===== src/rtl/audio_serializer_pkg.sv =====
// Shared types and defaults for the audio serializer.
package serializer_pkg;

    typedef enum logic {IDLE, SHIFT} ser_state_t;

    localparam int DEFAULT_DATA_W = 16;

endpackage


===== src/rtl/audio_serializer_bit_period_counter.sv =====
// Counts clocks within one serial bit; tick marks the last clock of the bit.
module bit_period_counter #(
    parameter int CLKS_PER_BIT = 1
) (
    input  logic clock,
    input  logic reset,
    input  logic clear,
    input  logic run,
    output logic tick
);

    // Keep at least one bit of counter so CLKS_PER_BIT=1 still elaborates.
    localparam int PW = (CLKS_PER_BIT > 1) ? $clog2(CLKS_PER_BIT) : 1;
    localparam logic [PW-1:0] LAST = PW'(CLKS_PER_BIT - 1);

    logic [PW-1:0] count;

    assign tick = run && (count == LAST);

    // Period counter: cleared while idle/loading, wraps at the end of each bit.
    always_ff @(posedge clock) begin
        if (reset) begin
            count <= '0;
        end else if (clear || tick) begin
            count <= '0;
        end else if (run) begin
            count <= count + PW'(1);
        end
    end

endmodule


===== src/rtl/audio_serializer.sv =====
// Parallel-to-serial converter for the 1-bit audio output path.
// Default build shifts MSB-first; define SERIALIZER_LSB_FIRST_EN for LSB-first.
module audio_serializer
    import serializer_pkg::*;
#(
    parameter int DATA_W       = DEFAULT_DATA_W,
    parameter int CLKS_PER_BIT = 1,
    parameter int CNT_W        = $clog2(DATA_W)
) (
    input  logic              clock,
    input  logic              reset,
    input  logic              enable,
    input  logic [DATA_W-1:0] data_in,
    output logic              done,
    output logic              audio_data,
    output logic              audio_enable,
    output logic [CNT_W-1:0]  countero
);

`ifdef SERIALIZER_LSB_FIRST_EN
    localparam int FIRST_IDX = 0;
    localparam int NEXT_IDX  = 1;
`else
    localparam int FIRST_IDX = DATA_W - 1;
    localparam int NEXT_IDX  = DATA_W - 2;
`endif

    localparam logic [CNT_W-1:0] LAST_BIT = CNT_W'(DATA_W - 1);

    ser_state_t        state;
    logic [DATA_W-1:0] shreg;
    logic              tick;

    // Move the word one place so the next bit to send sits at NEXT_IDX.
    function automatic logic [DATA_W-1:0] shift_word(input logic [DATA_W-1:0] w);
`ifdef SERIALIZER_LSB_FIRST_EN
        return w >> 1;
`else
        return w << 1;
`endif
    endfunction

    bit_period_counter #(
        .CLKS_PER_BIT(CLKS_PER_BIT)
    ) u_period (
        .clock (clock),
        .reset (reset),
        .clear (state == IDLE),
        .run   (state == SHIFT),
        .tick  (tick)
    );

    // Serializer FSM: load, shift on bit ticks, reload or stop at word end, abort on enable low.
    always_ff @(posedge clock) begin
        if (reset) begin
            state        <= IDLE;
            shreg        <= '0;
            audio_data   <= 1'b0;
            audio_enable <= 1'b0;
            done         <= 1'b0;
            countero     <= '0;
        end else begin
            audio_enable <= enable;
            done         <= 1'b0;
            case (state)
                IDLE: begin
                    countero <= '0;
                    if (enable) begin
                        shreg      <= data_in;
                        audio_data <= data_in[FIRST_IDX];
                        state      <= SHIFT;
                    end else begin
                        audio_data <= 1'b0;
                    end
                end
                SHIFT: begin
                    // Word end takes priority so a stop on the last bit still reports done.
                    if (tick && countero == LAST_BIT) begin
                        done     <= 1'b1;
                        countero <= '0;
                        if (enable) begin
                            shreg      <= data_in;
                            audio_data <= data_in[FIRST_IDX];
                        end else begin
                            state      <= IDLE;
                            audio_data <= 1'b0;
                        end
                    end else if (!enable) begin
                        state      <= IDLE;
                        audio_data <= 1'b0;
                        countero   <= '0;
                    end else if (tick) begin
                        countero   <= countero + CNT_W'(1);
                        shreg      <= shift_word(shreg);
                        audio_data <= shreg[NEXT_IDX];
                    end
                end
                default: state <= IDLE;
            endcase
        end
    end

endmodule


===== config.mk =====
export PLATFORM = ihp-sg13g2
export DESIGN_NAME = audio_serializer
export DESIGN_NICKNAME = d
export VERILOG_FILES = /design/src/rtl/audio_serializer_pkg.sv /design/src/rtl/audio_serializer_bit_period_counter.sv /design/src/rtl/audio_serializer.sv
export SDC_FILE = /design/constraint.sdc
export NUM_CORES = 1
export LEC_CHECK = 0
export ABC_AREA = 1
export BUFFER_PORTS_ARGS = -buffer_cell sg13g2_buf_2
export CAP_MARGIN = 20
export CORE_MARGIN = 35
export CORE_UTILIZATION = 55
export DETAILED_ROUTE_END_ITERATION = 8
export PLACE_DENSITY = 0.8
export SYNTH_ARGS = -nofsm -noshare
export SYNTH_HDL_FRONTEND = slang
export SYNTH_HIERARCHICAL = 1
export SYNTH_SLANG_ARGS = --single-unit

===== constraint.sdc =====
create_clock -name clock -period 2 [get_ports clock]
set_clock_uncertainty 0.1 [all_clocks]
set_input_delay 0.4 -clock clock [delete_from_list [all_inputs] [get_ports clock]]
set_output_delay 0.4 -clock clock [all_outputs]
set_load 0.01 [all_outputs]

===== ihp-sg13g2_excerpts/config.mk =====
# Some lines of ihp-sg13g2/config.mk
# A value set with ?= is a default, which the design's own settings replace.
export DONT_USE_CELLS += \
sg13g2_lgcp_1 \
sg13g2_sighold \
sg13g2_slgcp_1 \
sg13g2_dfrbp_2
export IO_PLACER_V ?= Metal2
export IO_PLACER_H ?= Metal3
export CORE_MARGIN ?= 17.5
export PLACE_DENSITY ?= 0.65
export MIN_ROUTING_LAYER    ?= Metal2
export MAX_ROUTING_LAYER    ?= Metal5

===== ihp-sg13g2_excerpts/tech.lef =====
# Some lines of ihp-sg13g2/lef/sg13g2_tech.lef
LAYER Metal2
  TYPE ROUTING ;
  DIRECTION VERTICAL ;
  PITCH 0.48 ;
  WIDTH 0.20 ;
END Metal2
LAYER Metal3
  TYPE ROUTING ;
  DIRECTION HORIZONTAL ;
  PITCH 0.42 ;
  WIDTH 0.20 ;
END Metal3
LAYER Metal4
  TYPE ROUTING ;
  DIRECTION VERTICAL ;
  PITCH 0.48 ;
  WIDTH 0.20 ;
END Metal4
LAYER Metal5
  TYPE ROUTING ;
  DIRECTION HORIZONTAL ;
  PITCH 0.42 ;
  WIDTH 0.20 ;
END Metal5
# Some lines of ihp-sg13g2/lef/sg13g2_stdcell.lef
SITE CoreSite
  CLASS CORE ;
  SIZE 0.48 BY 3.78 ;
END CoreSite

===== ihp-sg13g2_excerpts/setRC.tcl =====
# Some lines of ihp-sg13g2/setRC.tcl
# kohm/um and pF/um, for estimates until the routed wires are extracted.
set_layer_rc -layer Metal2 -resistance 2.53519E-03 -capacitance 1.69121E-04
set_layer_rc -layer Metal3 -resistance 1.54329E-03 -capacitance 1.82832E-04
set_layer_rc -layer Metal4 -resistance 6.31424E-04 -capacitance 1.66454E-04
set_layer_rc -layer Metal5 -resistance 6.84051E-04 -capacitance 8.57431E-05
set_wire_rc -signal -resistance 2.07259E-03 -capacitance 1.73072E-04
set_wire_rc -clock -resistance 2.48603E-03 -capacitance 1.44812E-04

===== ihp-sg13g2_excerpts/cells.lib =====
/* An excerpt, not the whole library; the values are those that the flow read. It holds, for a
   selection of cell families, the type with the most instances after synthesis (run 1). It also
   covers part of the worst setup path after layout (run 1). Some of that path's arcs have their
   delay table, with only the index points near the path's slews and loads. Other cells, attributes
   and tables are omitted. */
/* ihp-sg13g2/lib/sg13g2_stdcell_typ_1p20V_25C.lib */
library (sg13g2_stdcell_typ_1p20V_25C) {
  delay_model : table_lookup;
  capacitive_load_unit (1,pf);
  leakage_power_unit : "1pW";
  time_unit : "1ns";
  voltage_unit : "1V";
  nom_temperature : 25;
  nom_voltage : 1.2;
  operating_conditions (sg13g2_stdcell_typ_1p20V_25C) {
    process : 1;
    temperature : 25;
    voltage : 1.2;
  }
  lu_table_template (TIMING_DELAY_7x7ds1) {
    variable_1 : input_net_transition;
    variable_2 : total_output_net_capacitance;
  }
  cell (sg13g2_dfrbpq_1) {
    area : 48.9888;
    cell_leakage_power : 510.516;
    pin (Q) {
      direction : "output";
      function : "IQ";
      timing () {
        related_pin : "CLK";
        timing_sense : non_unate;
        timing_type : rising_edge;
        cell_rise (TIMING_DELAY_7x7ds1) {
          index_1 ("0.0186, 0.0966");
          index_2 ("0.039, 0.0648");
          values ( \
            "0.264872, 0.336742", \
            "0.303134, 0.374646" \
          );
        }
      }
    }
    pin (CLK) {
      direction : "input";
      capacitance : 0.00276968;
    }
    pin (D) {
      direction : "input";
      capacitance : 0.00141962;
    }
    pin (RESET_B) {
      direction : "input";
      capacitance : 0.00508666;
    }
    ff (IQ,IQN) {
      clear : "RESET_B'";
      clocked_on : "CLK";
      next_state : "D";
    }
  }
  cell (sg13g2_inv_1) {
    area : 5.4432;
    cell_leakage_power : 63.0032;
    pin (Y) {
      direction : "output";
      function : "!(A)";
    }
    pin (A) {
      direction : "input";
      capacitance : 0.00286745;
    }
  }
  cell (sg13g2_inv_4) {
    area : 10.8864;
    pin (Y) {
      direction : "output";
      function : "!(A)";
      timing () {
        related_pin : "A";
        timing_sense : negative_unate;
        timing_type : combinational;
        cell_fall (TIMING_DELAY_7x7ds1) {
          index_1 ("0.0966, 0.174, 0.3294");
          index_2 ("0.001, 0.0936");
          values ( \
            "0.0319803, 0.117677", \
            "0.0399339, 0.151627", \
            "0.0498548, 0.202455" \
          );
        }
      }
    }
    pin (A) {
      direction : "input";
      capacitance : 0.0112211;
    }
  }
  cell (sg13g2_nor2b_2) {
    area : 12.7008;
    cell_leakage_power : 219.031;
    pin (Y) {
      direction : "output";
      function : "!(A+!B_N)";
      timing () {
        related_pin : "A";
        timing_sense : negative_unate;
        timing_type : combinational;
        cell_fall (TIMING_DELAY_7x7ds1) {
          index_1 ("0.0186, 0.0966");
          index_2 ("0.001, 0.0468");
          values ( \
            "0.0200522, 0.0762119", \
            "0.0392955, 0.122412" \
          );
        }
      }
    }
    pin (A) {
      direction : "input";
      capacitance : 0.00567165;
    }
    pin (B_N) {
      direction : "input";
      capacitance : 0.00268047;
    }
  }
  cell (sg13g2_o21ai_1) {
    area : 9.072;
    pin (Y) {
      direction : "output";
      function : "!((A1+A2)*B1)";
      timing () {
        related_pin : "A2";
        timing_sense : negative_unate;
        timing_type : combinational;
        cell_fall (TIMING_DELAY_7x7ds1) {
          index_1 ("0.0966, 0.174");
          index_2 ("0.001, 0.0234");
          values ( \
            "0.0625656, 0.168741", \
            "0.0752713, 0.197652" \
          );
        }
      }
    }
    pin (A1) {
      direction : "input";
      capacitance : 0.00337155;
    }
    pin (A2) {
      direction : "input";
      capacitance : 0.0033406;
    }
    pin (B1) {
      direction : "input";
      capacitance : 0.00320963;
    }
  }
}

== Word-level counts from Yosys, hierarchy flattened ==
Cells that the tools add are included.
W data, S select, Z words.
Word-level totals
  ROM bits: 0
  latch bits: 0
  memory bits (writable): 0
  memories: 0
  bits in registers: 25
  logic and storage cells: 37
  output and inout port bits: 7
  bits of input ports: 19
Cells by class
  shift-type cells: 0
  bitwise operators: 2
  mux-type cells: 16
  divide/modulo/power cells: 0
  $lt $le $gt $ge: 0
  equal/unequal tests: 4
  add/subtract/negate cells: 2
  reductions and logical operators: 6
  $mul: 0
Operators by type and width (number)
  $mux W16: 4
  $pmux W16 S2: 1
  $mux W4: 3
  $pmux W4 S2: 1
  $mux W1: 6
  $add A4 B1 Y4 const B: 1
  $eq A4 B4 Y1 const B: 1
  $ne A4 B2 Y1 const B: 1
  $reduce_or A2 Y1: 2
  $ne A3 B1 Y1 const B: 1
  $ne A3 B2 Y1 const B: 1
  $logic_and A1 B1 Y1: 2
  $not A1 Y1: 2
  $pmux W1 S2: 1
  $reduce_and A2 Y1: 1
  $add A1 B1 Y1 const B: 1
  $logic_or A1 B1 Y1: 1

== Longest topological paths before layout ==
Gate-level depths: netlist (run 1).
  depth after elaboration: 6
  gate-level depth with buffers: 11
  mapped depth without buffers: 10

== Modules after synthesis ==
The synthesis (run 1) kept the hierarchy.
Modules (own cells, without submodules)
  audio_serializer: times used 1, sequential area each 1077.8 µm², cells each 153, area each 2260.7 µm²
  bit_period_counter: times used 1, sequential area each 49.0 µm², cells each 9, area each 121.6 µm²

== Least setup slack after synthesis (run 1) ==
OpenSTA, ideal clock, no wires.
  path type: register to register
  start point: register state
  end point: register shreg[5]
  data arrival time: 1.086 ns
  slack: 0.696 ns
  setup time: 0.118 ns
  cell stages (with the launch flop): 12
  clock period less this slack: 1.304 ns
  path buffers: 1
  required time: 1.782 ns
  cell sequence: dfrbpq_1 inv_4 nor2_1 nand2_2 nor2b_2 nand2_2 nand2_2 nand2_2 buf_8 nor2b_2 nor2_1 nor2b_2
On the way
  cells in the longest elaborated chain, start to end: 4
  elaborated cells on any way between the ends: 8
  those cells by class: eq/ne: 2; mux: 2; bitwise: 1; reduce/logical: 3
Ends and longest elaborated chain
  start, declared: line audio_serializer.sv:30  | ser_state_t state;
  start signal, assigned: line audio_serializer.sv:56  | state <= IDLE;
  start signal, assigned: line audio_serializer.sv:71  | state <= SHIFT;
  start signal, assigned: line audio_serializer.sv:85  | state <= IDLE;
  $logic_and A1 B1 Y1 *: line audio_serializer_bit_period_counter.sv:18  | assign tick = run && (count == LAST);
  named net tick: line audio_serializer.sv:32  | logic tick;
  $logic_and A1 B1 Y1: line audio_serializer.sv:78  | if (tick && countero == LAST_BIT) begin
  $mux W16, or another cell as far along: line audio_serializer.sv:78
  $pmux W16 S2 / $reduce_and A2 Y1 (equally long branches)
  end signal, assigned: line audio_serializer.sv:69  | shreg <= data_in;
  end signal, assigned: line audio_serializer.sv:82  | shreg <= data_in;
  end signal, assigned: line audio_serializer.sv:94  | shreg <= shift_word(shreg);
  end, declared: line audio_serializer.sv:31  | logic [DATA_W-1:0] shreg;
Mark *: on every way through the listed nets, which the timed path passes. The rest lies on a longest branch.
A chain may end at the register's enable or synchronous reset.

== Worst setup path in the final report (run 1) ==
Same ends and word-level chain as after synthesis.

== Cells and area after synthesis (run 1), for the excerpt's cell types ==
Instances and area
  dfrbpq_1: number 23, area of all instances 1126.7 µm²
  nor2b_2: number 21, area of all instances 266.7 µm²
  inv_1: number 21, area of all instances 114.3 µm²
  o21ai_1: number 12, area of all instances 108.9 µm²
  inv_4: number 1, area of all instances 10.9 µm²
  other types (15): number 84, area of all instances 754.8 µm²
  total: number 162, area of all instances 2382.3 µm²

== Slew, load and delay along the final worst setup path (run 1) ==
Extracted parasitics: loads include the wires, and delays are computed at the effective capacitance, not at the whole load.
Start of the path
  path type: register to register
  launch clock arrival: 0.2047 ns
Arcs
  dfrbpq_1: timing arc CLK->Q, edges rise->rise, input wire delay 0.0000 ns, input transition 0.0670 ns, load 0.0429 pF, arc delay 0.2991 ns
  inv_4: timing arc A->Y, edges rise->fall, input wire delay 0.0006 ns, input transition 0.1786 ns, load 0.0096 pF, arc delay 0.0508 ns
  nor2_1: timing arc B->Y, edges fall->rise, input wire delay 0.0001 ns, input transition 0.0368 ns, load 0.0184 pF, arc delay 0.1456 ns
  nand2_2: timing arc B->Y, edges rise->fall, input wire delay 0.0001 ns, input transition 0.1654 ns, load 0.0102 pF, arc delay 0.0951 ns
  nor2b_2: timing arc A->Y, edges fall->rise, input wire delay 0.0001 ns, input transition 0.0563 ns, load 0.0140 pF, arc delay 0.0815 ns
  nand2_2: timing arc A->Y, edges rise->fall, input wire delay 0.0001 ns, input transition 0.0781 ns, load 0.0264 pF, arc delay 0.1081 ns
  nand2_2: timing arc A->Y, edges fall->rise, input wire delay 0.0001 ns, input transition 0.0955 ns, load 0.0232 pF, arc delay 0.0823 ns
  buf_1: timing arc A->X, edges rise->rise, input wire delay 0.0002 ns, input transition 0.0766 ns, load 0.0280 pF, arc delay 0.1532 ns
  buf_1: timing arc A->X, edges rise->rise, input wire delay 0.0001 ns, input transition 0.1200 ns, load 0.0394 pF, arc delay 0.2000 ns
  o21ai_1: timing arc A2->Y, edges rise->fall, input wire delay 0.0006 ns, input transition 0.1657 ns, load 0.0038 pF, arc delay 0.0887 ns
  nor2_1: timing arc B->Y, edges fall->rise, input wire delay 0.0000 ns, input transition 0.0575 ns, load 0.0082 pF, arc delay 0.0915 ns
  nor2b_2: timing arc A->Y, edges rise->fall, input wire delay 0.0001 ns, input transition 0.0883 ns, load 0.0023 pF, arc delay 0.0395 ns
End of the path
  data arrival time: 1.6419 ns
  required time: 2.0024 ns
  slack: 0.3605 ns

==> results.yml, run 1 <==
outcome:
  status: "complete, no violations"
drt:
  wl_per_cell_um: 20.1
  wl_um: 4350
  vias: 1040
  drt_iter0_drc: 56
  via_per_inst: 4.81
  drtAntennaViolNets: 0
  route.detailed.drc: 0
  first_pass_iters: 4
die:
  die_w_um: 136
  ioPinCount: 26
  start_util_pct: 59.9
  die_y_um: 136
  die_area_um2: 18400
  tap-cell-count: 0
  rows: 16
  core_um2: 3980
worst_setup_path:
  cp.required_ns: 2.00
  critPathLaunchType: "flop"
  crit_top_cell: "nand2_2"
  reg2reg_slack_ns: 0.36
  timing.rr.end: "shreg[5]"
  crit-reg2reg-launch: "state"
  slowest_stage: "dfrbpq_1"
  cp_num_buf_inv: 3
  critPathMaxStageDelay_ns: 0.30
  cp-end-kind: "flop"
  crit_fanout: 8
  worstRegToRegCells: 11
  arrival_ns: 1.64
  crit_family: "simple AND/OR/NAND/NOR gates"
  cp_cell_sequence: "inv_4, nor2_1, nand2_2, nor2b_2, nand2_2, nand2_2, buf_1, buf_1, o21ai_1, nor2_1, nor2b_2"
  worstSetupPathType: "flop to flop"
yosys:
  ys_warn_count: 4
  synthTopCellsByArea: "dfrbpq_1 (47%), nor2b_2 (11%), a21oi_1 (6.1%), nor2_1 (5.8%), inv_1 (4.8%)"
  ys_ff_latch: 23
  netlist.area_leader.share_pct: 47.3
  syn_avg_cell_area_um2: 14.7
  ys_seq_area_share_pct: 47.3
  yosysTopAreaCell: "dfrbpq_1"
  synth_cells: 162
  synth_comb_area_leader: "simple AND/OR/NAND/NOR gates"
  yosys.area_share.simple_pct: 31.7
  yosys.area_share.xor_xnor_pct: 0
  synth_compound_area_share_pct: 10.7
  yosysUniqueCellTypes: 20
  netlist_area_um2: 2380
  synth_mux_area_share_pct: 0
power_and_ir_drop:
  ir_worst_vdd_mv: 3.06
  p_leak_nw: 88.0
  p_per_area_nw_per_um2: 324
timing:
  fmax_mhz: 610
  fin_crit_ns: 1.64
  maxSlewViolCount: 0
  worstMarginPinSlew_ns: 0.213
  setup_viol: 0
  drv_fanout: 0
  fin_setup_tns_ns: 0
  max_slew_margin_pct: 91.5
  grt_setup_unrepaired: "no"
  finalHoldViolations: 0
  post-route-period-util_pct: 82.0
final_layout:
  final_cell_mix: "buf_2 (30), dfrbpq_1 (23), tiehi (23)"
  drive_gt1_share_pct: 29.6
  final_common_cell: "buf_2"
  n_antenna_cell: 0
  finish.net_count: 236
  fin_cells: 216
  area_growth_pct: 16.9
placement:
  gp_congestion: 0.493
  placedCellCount: 210
  io_buffers: 25
  hpwl_um: 3550
cts:
  numCtsBuffers: 5
  holdBufCountCts: 0
  post_cts.repair.setup_buffers: 0
  clock_latency_ns: 0.21
  cts_tree: "built"
  ctsHtreeMaxLevel: 2
  clk_pin_slew_worst_paths_ns: 0.07
  cts.sinks: 23
  ctsResizeCount: 0
  cts_root_buffer: "buf_2"
  cts_buffer_depth: 2
global_route:
  grt_max_degree: 9
  grt_pass1_vias: 1133
  antenna_found_initial: 0
  track_usage_pct: 3.42
  grt-ovfl-total: 0
  grt_pass1_wl_um: 6780
worst_hold_path:
  min_path_type: "flop to flop"
  hold_end: "u_period/count"
  min_path_cells: 2
  min-delay-start: "u_period/count"
run:
  max-cap-violations: 0
-- cell usage after synthesis --
cell type	count
nor2_2	2
nor2b_2	21
inv_2	3
nor2b_1	8
o21ai_1	12
buf_4	1
nor2_1	19
nand2_2	6
inv_1	21
dfrbpq_1	23
nor3_1	5
buf_8	2
nor3_2	1
buf_2	1
nand2_1	9
nand3_1	7
buf_1	2
a21oi_1	16
inv_4	1
tiehi	2
-- tightest hold or removal path, stage by stage (launching register included) --
cell	delay [ns]
dfrbpq_1	0.20
nand2_2	0.04
nor2_2	0.03
-- power breakdown --
group	internal, mW	total, mW	switching, mW
Clock	0.0516	0.151	0.0990
Sequential	0.643	0.649	0.00594
Combinational	0.0481	0.102	0.0536
Total	0.743	0.902	0.159
-- per-layer routing --
metal | up-vias | track usage (%) | share of wire (%) | wire length (um)
Metal1 | 603 | - | - | -
Metal2 | 427 | 8.49 | 55 | 2410
Metal3 | 10 | 5.51 | 44 | 1900
Metal4 | 0 | 0 | 1.0 | 45
Metal5 | - | 0 | 0 | 0
-- cell families (layout without fill, tap and decap cells) --
logic type	after synthesis	count (layout)
AND/OR/NAND/NOR	78	78
buffers and inverters	31	64
AO/OA/AOI/OAI	28	28
other	2	23
flip-flops	23	23
-- area by class of cell --
type	count	area [um^2]
fillers	197	1190
flip-flops and latches	23	1130
clock inverters	1	5.44
inverters	25	147
repair buffers	33	285
multi-input cells	106	1010
tie cells	23	167
clock buffers	5	45.4
-- flip-flops by register name, summed over array words and instances, names as in the netlist --
register,cells
u_period/count,1
audio_data,1
state,1
shreg,15
countero,4
done,1
-- metrics by stage --
step           util [%]  setup WS, ns  cell area [um^2]  power, mW  hold slack [ns]
2_1_floorplan         -         0.696              2530      0.738            0.163
3_3_place_gp       68.8         0.483              2730      0.759            0.174
3_5_place_dp       68.8         0.397              2730      0.762            0.173
4_1_cts            70.0         0.376              2790      0.905            0.192
5_1_grt            70.0         0.236              2790      0.937            0.218
6_report           70.0         0.361              2790      0.902            0.191
-- how the worst max path moves through the flow --
stage	startpoint	end	slack, ns	cells past startpoint
2_1_floorplan	state	shreg[5]	0.70	11
3_5_place_dp	state	shreg[7]	0.40	11
5_1_grt	state	shreg[5]	0.24	11
3_3_place_gp	state	shreg[7]	0.48	11
6_report	state	shreg[5]	0.36	11
4_1_cts	state	shreg[7]	0.38	11
(Power assumes the default switching activity.)
==> run 2: changes to the inputs <==
Settings changed: ABC_AREA 1 to 0.
Clock period 2 ns to 1.6 ns, I/O delays scaled along.
==> run 2 against run 1 <==
Routed wire length up 13%. Combinational power up 32%. Critical endpoint is now shreg[4]. Final cell count down 2.3%. Utilization up 0.94 points. Clock power up 25%. Fmax up 19%. Critical path depth down 4. Sequential power up 27%. Area after synthesis up 1.9%. Sequential share of layout area down 0.83 points. Global-route usage up 0.30 points. Worst hold slack worse by 0.024 ns.
==> results.yml, run 2 <==
worst_setup_path:
  slowest_stage: "dfrbpq_1"
  cp_num_buf_inv: 2
  arrival_ns: 1.34
  critPathLaunchType: "flop"
  cp-end-kind: "flop"
  cp_cell_sequence: "nor2b_1, buf_1, nand2b_1, and2_1, buf_2, nor2_1, a21oi_1"
  crit_family: "simple AND/OR/NAND/NOR gates"
  cp.required_ns: 1.57
  crit_fanout: 8
  critPathMaxStageDelay_ns: 0.21
  worstSetupPathType: "flop to flop"
placement:
  io_buffers: 25
  gp_congestion: 0.486
  pre_cts_ws_ns: 0.281
  hpwl_um: 3960
cts:
  cts_buffer_depth: 2
  clock_latency_ns: 0.21
  clk_pin_slew_worst_paths_ns: 0.08
  holdBufCountCts: 0
  ctsResizeCount: 0
  ctsHtreeMaxLevel: 2
  post_cts.repair.setup_buffers: 0
  numCtsBuffers: 5
  cts_tree: "built"
  cts.sinks: 23
  cts_root_buffer: "buf_2"
final_layout:
  largest_reg_flops: 15
  regArea_um2: 1130
  fillers: 214
  n_antenna_cell: 0
  multiInputGateArea_um2: 1140
  drive_gt1_share_pct: 27.0
  final_cell_mix: "buf_2 (34), dfrbpq_1 (23), tiehi (23)"
  final_common_cell: "buf_2"
  finish.net_count: 231
  area_growth_pct: 17.1
  regMostFlops: "shreg"
  reg.largest.list: "shreg (15), countero (4)"
timing:
  worstMarginPinSlew_ns: 0.196
  drv_fanout: 0
  fin_crit_ns: 1.37
  fin_setup_tns_ns: 0
  setup_ws_ns: 0.228
  fmax_mhz: 729
  post-route-period-util_pct: 85.8
  grt_setup_unrepaired: "no"
  maxSlewViolCount: 0
  finalHoldViolations: 0
  setup_viol: 0
  hold_ws_ns: 0.167
  max_slew_margin_pct: 92.2
global_route:
  grt-ovfl-total: 0
  grt_pass1_vias: 1158
  grt_max_degree: 9
  track_usage_pct: 3.72
  grt_pass1_wl_um: 7600
  antenna_found_initial: 0
yosys:
  yosysUniqueCellTypes: 27
  synth_cells: 156
  synthTopCellsByArea: "dfrbpq_1 (46%), a21oi_1 (7.1%), a21oi_2 (6.6%), nor2_1 (6.3%), o21ai_1 (6.0%)"
  ys_seq_area_share_pct: 46.4
  netlist_area_um2: 2430
  synth.most_common_cell: "dfrbpq_1"
  ys_warn_count: 4
  ys_ff_latch: 23
  syn_avg_cell_area_um2: 15.6
  yosysTopAreaCell: "dfrbpq_1"
  synth_common_cells: "dfrbpq_1 (23), nor2_1 (21), a21oi_1 (19), o21ai_1 (16), nor2b_1 (15)"
  netlist.area_leader.share_pct: 46.4
  yosys_most_used_dff: "dfrbpq_1"
drt:
  drt_iter0_drc: 90
  via_per_inst: 5.58
  wl_um: 4920
  first_pass_iters: 4
  vias: 1177
  route.detailed.drc: 0
  wl_per_cell_um: 23.3
  drtAntennaViolNets: 0
die:
  core_um2: 4010
  rows: 16
  die_w_um: 136
  start_util_pct: 60.6
  ioPinCount: 26
  die_y_um: 136
  tap-cell-count: 0
  die_area_um2: 18600
run:
  max-cap-violations: 0
power_and_ir_drop:
  p_leak_nw: 82.5
  finalPower_mw: 1.15
  p_per_area_nw_per_um2: 405
  ir_worst_vdd_mv: 3.80
outcome:
  status: "complete, no violations"
worst_hold_path:
  min_path_type: "input pin to flop"
==> run 2: changes by cell type after synthesis, moves of 3 or more <==
cell	change
nand2_2	+4
nand3_1	-6
nor2b_1	+7
a21oi_1	+3
o21ai_1	+4
inv_2	-3
a21oi_2	+11
nor3_1	-4
inv_1	-18
nor2b_2	-21
buf_1	+4
==> run 2: stage by stage <==
step | instances | utilization [%] | instance area (um^2)
floorplan | 177 | - | 2580
global placement | 205 | 69.7 | 2790
detailed placement | 205 | 69.7 | 2790
CTS | 211 | 71.0 | 2840
global route | 211 | 71.0 | 2840
finish | 211 | 71.0 | 2840
==> run 2: power by group <==
| part | internal [mW] | switching (mW) |
|---|---|---|
| sequential | 0.815 | 0.0126 |
| clock | 0.0646 | 0.123 |
| combinational | 0.0542 | 0.0812 |
| total | 0.933 | 0.217 |
==> run 2: area by class of cell <==
type | instances | area share (%)
timing repair buffer | 39 | 11.8
tie | 23 | 5.87
inverter | 4 | 0.957
sequential | 23 | 39.6
clock buffer | 5 | 1.60
clock inverter | 1 | 0.191
multi-input combinational | 116 | 39.9
==> run 2: cell families (layout without fill, tap and decap cells) <==
| group | after synthesis | count (layout) | synth area share [%] |
|---|---|---|---|
| AOI/OAI and AO/OA | 46 | 46 | 19.7 |
| xor gates and xnor gates | 4 | 4 | 2.39 |
| and+or+nand+nor | 66 | 66 | 24.7 |
| DFF | 23 | 23 | 46.4 |
| buffers and inverters | 15 | 49 | 6.20 |
| other | 2 | 23 | 0.598 |
==> run 2: final timing paths <==
| path | start | to | slack (ns) | depth (start not counted) |
|---|---|---|---|---|
| worst max register to register | state | shreg[4] | 0.23 | 7 |
| worst max-delay path | state | shreg[4] | 0.23 | 7 |
| worst min-delay path | reset | u_period/count | 0.17 | 2 |
| worst min register to register | u_period/count | u_period/count | 0.20 | 2 |
==> run 2: per-layer routing <==
| metal | GRT usage [%] | wire length, um | share of wire [%] | vias to the layer above |
|---|---|---|---|---|
| Metal1 | - | - | - | 622 |
| Metal2 | 10.0 | 2930 | 59 | 525 |
| Metal3 | 5.36 | 1870 | 38 | 30 |
| Metal4 | 0 | 123 | 2.5 | 0 |
| Metal5 | 0 | 0 | 0 | - |
